<file path="src/rtl/apb5_completer_regs_if.sv">
// APB5 completer-side bus bundle: requester drives the request/user fields,
// the completer returns ready, read data, error, user echo and the sticky violation flag.
interface apb5_if #(
    parameter int ADDR_WIDTH      = 12,
    parameter int DATA_WIDTH      = 32,
    parameter int USER_REQ_WIDTH  = 4,
    parameter int USER_DATA_WIDTH = 8,
    parameter int USER_RESP_WIDTH = 2
);
    logic                       psel;
    logic                       penable;
    logic [ADDR_WIDTH-1:0]      paddr;
    logic                       pwrite;
    logic [DATA_WIDTH-1:0]      pwdata;
    logic [DATA_WIDTH/8-1:0]    pstrb;
    logic [2:0]                 pprot;
    logic [USER_REQ_WIDTH-1:0]  pauser;
    logic [USER_DATA_WIDTH-1:0] pwuser;
    logic                       pready;
    logic [DATA_WIDTH-1:0]      prdata;
    logic                       pslverr;
    logic [USER_DATA_WIDTH-1:0] pruser;
    logic [USER_RESP_WIDTH-1:0] pbuser;
    logic                       proto_err;

    modport master (
        output psel, penable, paddr, pwrite, pwdata, pstrb, pprot, pauser, pwuser,
        input  pready, prdata, pslverr, pruser, pbuser, proto_err
    );

    modport slave (
        input  psel, penable, paddr, pwrite, pwdata, pstrb, pprot, pauser, pwuser,
        output pready, prdata, pslverr, pruser, pbuser, proto_err
    );
endinterface

</file>
<file path="src/rtl/apb5_completer_regs.sv">
// APB5 completer with a word-addressed register file, byte strobes, a secure-write register 0,
// programmable wait states, user-tag storage/echo and a sticky protocol-violation flag.
module apb5_completer_regs #(
    parameter int ADDR_WIDTH      = 12,
    parameter int DATA_WIDTH      = 32,
    parameter int NUM_REGS        = 16,
    parameter int WAIT_STATES     = 0,
    parameter int USER_REQ_WIDTH  = 4,
    parameter int USER_DATA_WIDTH = 8,
    parameter int USER_RESP_WIDTH = 2
) (
    input logic  pclk,
    input logic  presetn,
    apb5_if.slave bus
);
    localparam int IDX_W = $clog2(NUM_REGS);
    localparam int NB    = DATA_WIDTH / 8;

    typedef enum logic {IDLE, ACCESS} state_e;

    state_e                     state_q, state_d;
    logic [3:0]                 cnt_q, cnt_d;
    logic                       proto_err_q;
    logic [ADDR_WIDTH-1:0]      addr_q;
    logic                       write_q;
    logic [DATA_WIDTH-1:0]      wdata_q;
    logic [NB-1:0]              strb_q;
    logic                       err_q;
    logic [DATA_WIDTH-1:0]      rdata_q;
    logic [USER_DATA_WIDTH-1:0] ruser_q;
    logic [USER_RESP_WIDTH-1:0] buser_q;

    logic [DATA_WIDTH-1:0]      regs_q [NUM_REGS];
    logic [USER_DATA_WIDTH-1:0] tags_q [NUM_REGS];

    logic                  setup, access_ok, pready, capture, commit, proto_set, setup_err;
    logic [ADDR_WIDTH-3:0] setup_idx;
    logic [IDX_W-1:0]      rd_idx, wr_idx;
    logic                  unused_bits;

    assign setup     = bus.psel & ~bus.penable;
    assign access_ok = bus.psel & bus.penable;
    assign pready    = (state_q == ACCESS) && (cnt_q == 4'd0);
    assign setup_idx = bus.paddr[ADDR_WIDTH-1:2];
    assign rd_idx    = bus.paddr[IDX_W+1:2];
    assign wr_idx    = addr_q[IDX_W+1:2];
    // pprot[1] is the only protection bit that matters; pauser is echoed only in its low bits.
    assign unused_bits = ^{bus.pprot, bus.pauser};

    assign setup_err = (32'(setup_idx) >= NUM_REGS)
                     | (bus.paddr[1:0] != 2'b00)
                     | (!bus.pwrite && bus.pstrb != '0)
                     | (bus.pwrite && setup_idx == '0 && bus.pprot[1]);

    // NOTE: every always_comb output gets a default first, so no path can infer a latch.
    always_comb begin
        state_d   = state_q;
        cnt_d     = cnt_q;
        capture   = 1'b0;
        commit    = 1'b0;
        proto_set = 1'b0;
        case (state_q)
            IDLE: begin
                if (setup) begin
                    state_d = ACCESS;
                    cnt_d   = 4'(WAIT_STATES);
                    capture = 1'b1;
                end else if (access_ok) begin
                    proto_set = 1'b1;
                end
            end
            ACCESS: begin
                if (!access_ok) begin
                    proto_set = 1'b1;
                    state_d   = IDLE;
                end else begin
                    if (bus.paddr != addr_q || bus.pwrite != write_q ||
                        bus.pwdata != wdata_q || bus.pstrb != strb_q)
                        proto_set = 1'b1;
                    if (cnt_q == 4'd0) begin
                        state_d = IDLE;
                        commit  = write_q & ~err_q;
                    end else begin
                        cnt_d = cnt_q - 4'd1;
                    end
                end
            end
            default: state_d = IDLE;
        endcase
    end

    // NOTE: sequential state uses non-blocking assignments so every register samples pre-edge values.
    always_ff @(posedge pclk or negedge presetn) begin
        if (!presetn) begin
            state_q     <= IDLE;
            cnt_q       <= '0;
            proto_err_q <= 1'b0;
        end else begin
            state_q     <= state_d;
            cnt_q       <= cnt_d;
            proto_err_q <= proto_err_q | proto_set;
        end
    end

    always_ff @(posedge pclk or negedge presetn) begin
        if (!presetn) begin
            addr_q  <= '0;
            write_q <= 1'b0;
            wdata_q <= '0;
            strb_q  <= '0;
            err_q   <= 1'b0;
            rdata_q <= '0;
            ruser_q <= '0;
            buser_q <= '0;
        end else if (capture) begin
            addr_q  <= bus.paddr;
            write_q <= bus.pwrite;
            wdata_q <= bus.pwdata;
            strb_q  <= bus.pstrb;
            err_q   <= setup_err;
            rdata_q <= (!setup_err && !bus.pwrite) ? regs_q[rd_idx] : '0;
            ruser_q <= (!setup_err && !bus.pwrite) ? tags_q[rd_idx] : '0;
            buser_q <= bus.pauser[USER_RESP_WIDTH-1:0];
        end
    end

    // NOTE: the register file is reset because its contents are architecturally defined as 0 after reset.
    always_ff @(posedge pclk or negedge presetn) begin
        if (!presetn) begin
            for (int r = 0; r < NUM_REGS; r++) begin
                regs_q[r] <= '0;
                tags_q[r] <= '0;
            end
        end else if (commit) begin
            for (int b = 0; b < NB; b++)
                if (strb_q[b]) regs_q[wr_idx][8*b +: 8] <= wdata_q[8*b +: 8];
            if (strb_q != '0) tags_q[wr_idx] <= bus.pwuser;
        end
    end

    // Response fields are gated so they read 0 everywhere except the completion cycle.
    assign bus.pready    = pready;
    assign bus.prdata    = pready ? rdata_q : '0;
    assign bus.pruser    = pready ? ruser_q : '0;
    assign bus.pbuser    = pready ? buser_q : '0;
    assign bus.pslverr   = pready & err_q;
    assign bus.proto_err = proto_err_q;
endmodule
</file>
<file path="src/flat_wrapper.sv">
// flat-port wrapper written by rule: the top's interface ports become plain ports
module apb5_completer_regs_flat 
#(
    parameter int ADDR_WIDTH      = 12,
    parameter int DATA_WIDTH      = 32,
    parameter int NUM_REGS        = 16,
    parameter int WAIT_STATES     = 0,
    parameter int USER_REQ_WIDTH  = 4,
    parameter int USER_DATA_WIDTH = 8,
    parameter int USER_RESP_WIDTH = 2
)
  (pclk, presetn, bus_psel, bus_penable, bus_paddr, bus_pwrite, bus_pwdata, bus_pstrb, bus_pprot, bus_pauser, bus_pwuser, bus_pready, bus_prdata, bus_pslverr, bus_pruser, bus_pbuser, bus_proto_err);
  apb5_if #(.ADDR_WIDTH(ADDR_WIDTH), .DATA_WIDTH(DATA_WIDTH), .USER_REQ_WIDTH(USER_REQ_WIDTH), .USER_DATA_WIDTH(USER_DATA_WIDTH), .USER_RESP_WIDTH(USER_RESP_WIDTH)) bus_i ();
  input logic pclk;
  input logic presetn;
  input wire logic [$bits(bus_i.psel)-1:0] bus_psel;
  input wire logic [$bits(bus_i.penable)-1:0] bus_penable;
  input wire logic [$bits(bus_i.paddr)-1:0] bus_paddr;
  input wire logic [$bits(bus_i.pwrite)-1:0] bus_pwrite;
  input wire logic [$bits(bus_i.pwdata)-1:0] bus_pwdata;
  input wire logic [$bits(bus_i.pstrb)-1:0] bus_pstrb;
  input wire logic [$bits(bus_i.pprot)-1:0] bus_pprot;
  input wire logic [$bits(bus_i.pauser)-1:0] bus_pauser;
  input wire logic [$bits(bus_i.pwuser)-1:0] bus_pwuser;
  output wire logic [$bits(bus_i.pready)-1:0] bus_pready;
  output wire logic [$bits(bus_i.prdata)-1:0] bus_prdata;
  output wire logic [$bits(bus_i.pslverr)-1:0] bus_pslverr;
  output wire logic [$bits(bus_i.pruser)-1:0] bus_pruser;
  output wire logic [$bits(bus_i.pbuser)-1:0] bus_pbuser;
  output wire logic [$bits(bus_i.proto_err)-1:0] bus_proto_err;
  assign bus_i.psel = bus_psel;
  assign bus_i.penable = bus_penable;
  assign bus_i.paddr = bus_paddr;
  assign bus_i.pwrite = bus_pwrite;
  assign bus_i.pwdata = bus_pwdata;
  assign bus_i.pstrb = bus_pstrb;
  assign bus_i.pprot = bus_pprot;
  assign bus_i.pauser = bus_pauser;
  assign bus_i.pwuser = bus_pwuser;
  assign bus_pready = bus_i.pready;
  assign bus_prdata = bus_i.prdata;
  assign bus_pslverr = bus_i.pslverr;
  assign bus_pruser = bus_i.pruser;
  assign bus_pbuser = bus_i.pbuser;
  assign bus_proto_err = bus_i.proto_err;
  apb5_completer_regs #(.ADDR_WIDTH(ADDR_WIDTH), .DATA_WIDTH(DATA_WIDTH), .NUM_REGS(NUM_REGS), .WAIT_STATES(WAIT_STATES), .USER_REQ_WIDTH(USER_REQ_WIDTH), .USER_DATA_WIDTH(USER_DATA_WIDTH), .USER_RESP_WIDTH(USER_RESP_WIDTH)) u_core (.pclk(pclk), .presetn(presetn), .bus(bus_i));
endmodule
</file>
<file path="config.mk">
export PLATFORM = asap7
export DESIGN_NAME = apb5_completer_regs_flat
export DESIGN_NICKNAME = d
export VERILOG_FILES = /design/src/rtl/apb5_completer_regs_if.sv /design/src/rtl/apb5_completer_regs.sv /design/src/flat_wrapper.sv
export SDC_FILE = /design/constraint.sdc
export NUM_CORES = 1
export LEC_CHECK = 0
export BUFFER_PORTS_ARGS = -buffer_cell BUFx2_ASAP7_75t_R
export CORE_ASPECT_RATIO = 1.2
export CORE_UTILIZATION = 40
export CORNER = TC
export DETAILED_ROUTE_END_ITERATION = 12
export GPL_TIMING_DRIVEN = 0
export SYNTH_ARGS = -nofsm -noshare
export SYNTH_HDL_FRONTEND = slang
export SYNTH_SLANG_ARGS = --single-unit
</file>
<file path="constraint.sdc">
# times in ps, capacitances in fF
create_clock -name pclk -period 320 [get_ports pclk]
set_clock_uncertainty 15 [all_clocks]
set_input_delay 64 -clock pclk [delete_from_list [all_inputs] [get_ports pclk]]
set_output_delay 64 -clock pclk [all_outputs]
set_load 10 [all_outputs]
</file>
## Word level (Yosys, flattened, before mapping)

Index checks and enable logic that the tools add are counted.

- Register bits: 738
- Latch bits: 0
- Memory bits (writable): 0
- ROM bits: 0
- Input bits: 68
- Memories: 0

- Add/subtract/negate cells: 1
- Multiply operators: 0
- Div/mod/pow operators: 0
- Order comparisons: 4
- Equality and inequality tests: 7
- Shifts and indexed selects: 0
- Multiplexer cells: 50
- Bitwise logic cells: 13
- Reductions and logical operators: 18

Operators with widths:

| operator | number |
|---|---|
| two-way mux 512 bit | 7 |
| bitwise mux 512 bit | 4 |
| demux 32 bit (select 4 bit) | 4 |
| two-way mux 32 bit | 5 |
| binary-select mux 32 bit (select 4 bit) | 1 |
| bitwise mux 128 bit | 1 |
| two-way mux 8 bit | 6 |
| binary-select mux 8 bit (select 4 bit) | 1 |
| demux 8 bit (select 4 bit) | 1 |
| inequality test 32 bit | 1 |
| two-way mux 24 bit | 1 |
| two-way mux 16 bit | 1 |
| two-way mux 4 bit | 3 |
| inequality test 12 bit | 1 |
| two-way mux 1 bit | 11 |
| greater-or-equal comparator 10 x 5 -> 1 bit, second input constant | 1 |
| greater-or-equal comparator 5 bit, second input constant | 2 |
| logical NOT 10 bit | 1 |
| NOT 4 -> 5 bit | 2 |
| case mux 4 bit (2 select lines) | 1 |
| nonzero test 4 bit | 2 |
| logical AND 1 bit | 6 |
| less-than comparator 5 x 1 -> 1 bit, second input constant | 1 |
| bitwise AND 1 bit | 4 |
| 15 further kinds | 25 |

## Depth between registers and ports, before layout

- Depth after elaboration: 16
- Mapped depth: 9
- Gate-level depth less buffers: 5

## Worst setup path before layout

Ideal clock, no wire load.

- Kind: flip-flop to output port
- From: register u_core.cnt_q[0]
- To: output port bus_prdata[0]
- Data arrival time: 301.2 ps
- Required time: 241.0 ps
- Setup slack: -60.2 ps
- Stages on the path, launching flop included: 9
- Buffers on the path: 4
- Cell sequence: DFFASRHQNx1 BUFx3 AND3x2 NAND2x2 BUFx4f OR2x2 BUFx2 BUFx2 NOR2x1

- Longest elaborated chain between the ends: 3

Ends and longest elaborated chain:

| element | line | source |
|---|---|---|
| start: declaration | apb5_completer_regs.sv:22 | `logic [3:0] cnt_q, cnt_d;` |
| start signal: assignment | apb5_completer_regs.sv:100 | `cnt_q <= cnt_d;` |
| logical NOT 4 bit | apb5_completer_regs.sv:43 | `assign pready = (state_q == ACCESS) && (cnt_q == 4'd0);` |
| logical AND 1 bit | apb5_completer_regs.sv:43 |  |
| two-way mux 32 bit | apb5_completer_regs.sv:143 | `assign bus.prdata = pready ? rdata_q : '0;` |
| end: declaration | flat_wrapper.sv:26 | `output wire logic [$bits(bus_i.prdata)-1:0] bus_prdata;` |

Every way passes these cells.

## Worst setup path in the final report

- From: register u_core.cnt_q[1]
- To: output port bus_prdata[31]

The elaborated chain is that of the path after synthesis.

==> reports/results.txt <==
Synth Cell Area = 585 sq um
Most area-hungry cell type in the Yosys netlist = DFFASRHQNx1
Io pins = 113
Vias = 44452
Initial Util = 40.3%
Register area share after synthesis = 47.8%
Period minus WS final = 451 ps
Clock network power share = 36.9%
Slew @ Worst Pin = 249 ps
Synthesized flop and latch total = 738
Worst hold start = bus_paddr[5]
Main area contributors after synthesis = DFFASRHQNx1 (48%), AOI21x1 (10%), AND2x2 (7.8%)
Main synth FF type = DFFASRHQNx1
Post-DP HPWL = 12.6 mm
Setup CP Type = reg -> out
Routed WL = 18.0 mm
Internal Power = 0.00382 W
Fin worst setup slack = -131 ps
Pin count of the biggest net entering global routing = 98
Drt initial violations = 1128
Final Hold Viols = 0
Worst hold stages = 4
R2r endpoint = u_core.regs_q[237]$_DFFE_PN0P_
Pwr Density = 8010 mW/mm^2
Asr flop ratio synth = 100%
DRC = 0
Die W = 36.9 um
Warnings from Yosys = 1
Vias in the first global route = 37289
Syn avg cell area = 0.146 sq um
CP Data Arrival Time = 372 ps
Synth Instances = 4009
Share of cells above drive strength 1 = 38.4%
Max-slew headroom = 22.1%
Sw Share = 32.3%
Status = complete, but fails checks
Post-route ant nets = 0
Fin util = 48.5%
CTS Sinks = 738
CP max FO = 6
Most frequent cells after synthesis = DFFASRHQNx1 (738), AND2x2 (520), AOI21x1 (513)
Detail Route M4 WL = 2.01 mm
Sequential share of power = 42.3%
Violated checks = setup timing
Combinational Power Share = 20.8%
Synth top area share = 47.8%
Area of the core = 0.00145 sq mm
FP Rows = 154
Clock transition at path regs = 17 ps
Pre-antenna DRT Iters = 4
Hold Path End = u_core.addr_q[5]$_DFFE_PN0P_
Pins Over Slew Limit = 0
Worst vdd ir = 4.08 mV
Total GRT Usage = 12.9%
Critical path endpoint category = primary output
Die area = 0.00162 sq mm
H-tree levels = 2
Area of placed instances = 645 sq um
CTS tree = done
RSZ-0062 raised after global routing = yes
First-pass GRT wire length = 25.0 mm
Startpoint Class = flop
Routed len/inst = 3.21 um
CP required = 241 ps
Setup tns final = -52623 ps
GP Congestion = 0.624
Synth unique cells = 32
Nets = 5245
M3 WL = 9.31 mm
Skew-Pair Late Insertion Delay = 104 ps
# fillers = 7361
Tcrit/Tclk final = 141%
Buffers on Ports = 106
Max_cap viols = 0
Root Driver = BUFx8
Leakage = 640 nW
Worst min-delay path class = in -> reg
Final instance area = 704 sq um
P&R area growth vs syn = 20.4%
Routed vias/inst = 7.94
Worst reg2reg startpoint = u_core.state_q$_DFF_PN0_
Power, Total = 0.00564 W
Clock Path Buffers = 3
Overflow after GRT = 0
Most numerous cell in the Yosys netlist = DFFASRHQNx1
Clock buffer count from CTS = 42
Die Ht = 43.9 um
Antenna Cells = 0
Sw Pwr = 0.00182 W
R2R depth = 9
Final setup vio count = 740
Fmax = 2.22 GHz
Wl on M2 = 6.27 mm
R2R setup slack = -97 ps
==> critical path: stages, from the launching register on <==
cell,delay [ps]
DFFASRHQNx1,70
AND3x4,37
NAND2x2,12
BUFx6f,20
OR2x6,21
BUFx6f,25
BUFx12f,27
NOR2x2,19
BUFx6f,27
==> how the worst max path moves through the flow <==
stage | cells past startpoint | startpoint | to | slack, ps
floorplan | 8 | u_core.cnt_q[0]$_DFFE_PN0P_ | bus_prdata[0] | -10
global placement | 1 | presetn | u_core.regs_q[179]$_DFFE_PN0P_ | -1285
detailed placement | 9 | u_core.cnt_q[0]$_DFFE_PN0P_ | bus_prdata[27] | -101
CTS | 8 | u_core.cnt_q[1]$_DFFE_PN0P_ | bus_prdata[23] | -142
global route | 8 | u_core.cnt_q[1]$_DFFE_PN0P_ | bus_prdata[8] | -147
finish | 8 | u_core.cnt_q[1]$_DFFE_PN0P_ | bus_prdata[31] | -131
==> power groups by stage <==
stage / clock, W / combinational (W) / sequential, W
6_report: 0.00208 / 0.00118 / 0.00238
5_1_grt: 0.00216 / 0.00121 / 0.00238
4_1_cts: 0.00209 / 0.00115 / 0.00238
3_5_place_dp: 0 / 0.00106 / 0.00244
3_3_place_gp: 0 / 0.00105 / 0.00254
2_1_floorplan: 0 / 0.000782 / 0.00244
==> per-stage QoR <==
stage | hold slack [ps] | worst slack [ps] | std cells
after global routing | 2.02 | -147 | 5595
after detailed placement | 50.5 | -101 | 5246
after CTS | 0.111 | -142 | 5526
after global placement | 49.8 | -1285 | 5238
final | 9.59 | -131 | 5595
after floorplan | 27.8 | -9.99 | 4746
==> logic make-up (layout without fill, tap and decap cells) <==
kind of cell | after synthesis | count (layout) | share of synthesized area, %
DFF | 738 | 738 | 47.8
other | 1 | 738 | 0.00748
buffers and inverters | 689 | 1152 | 7.01
xor gates and xnor gates | 25 | 25 | 0.685
AOI/OAI and AO/OA | 1124 | 1124 | 21.8
and+or+nand+nor | 1432 | 1432 | 22.6
==> layer usage <==
layer,GRT usage (%),share of wire [%]
M2,29.9,35
M3,27.7,52
M4,3.14,11
M5,1.87,2.0
M6,0,0.061
M7,0,0
==> layout by cell type, fill, tap and decap left out, types with 51 or more instances in the layout <==
cell type | synthesis | final
NAND2x1 | 455 | 447
NOR2x2 | 64 | 104
AND2x2 | 520 | 400
INVx1 | 378 | 377
DFFASRHQNx1 | 738 | 738
BUFx3 | 62 | 71
TIEHIx1 | 1 | 738
OA21x2 | 130 | 130
OR3x1 | 161 | 161
AOI21x1 | 513 | 513
NOR2x1 | 101 | 61
OA211x2 | 320 | 320
AND2x4 | 0 | 120
BUFx2 | 231 | 446
AO21x1 | 102 | 102
BUFx6f | 3 | 133
OR5x2 | 0 | 51
==> state kept, by name, indices dropped and copies added (netlist names) <==
name and count:
u_core.addr_q 12, u_core.bus.proto_err 1, u_core.buser_q 2, u_core.cnt_q 4
u_core.err_q 1, u_core.rdata_q 32, u_core.regs_q 512, u_core.ruser_q 8
u_core.state_q 1, u_core.strb_q 4, u_core.tags_q 128, u_core.wdata_q 32
u_core.write_q 1
==> area by class of cell <==
| cell class | count | area (sq um) | share of cell area [%] |
|---|---|---|---|
| inverters | 378 | 16.6 | 2.35 |
| multi-input cells | 2581 | 275 | 39.1 |
| tie cells | 738 | 32.3 | 4.58 |
| clock buffers | 68 | 16.7 | 2.37 |
| clock inverters | 8 | 0.714 | 0.101 |
| well taps | 386 | 11.3 | 1.60 |
| repair buffers | 389 | 42.3 | 6.01 |
| flip-flops and latches | 738 | 280 | 39.7 |
| plain buffers | 309 | 29.4 | 4.17 |
==> repair_timing <==
action                                  in CTS  in global routing
gates cloned                                 5                 10
hold buffers                               159                  0
pin swaps                                   39                 54
setup buffers                               40                 61
endpoints found under the setup margin     725                743
hold endpoints to repair                   176                  0
No activity file was read; power rests on OpenSTA's default activity.
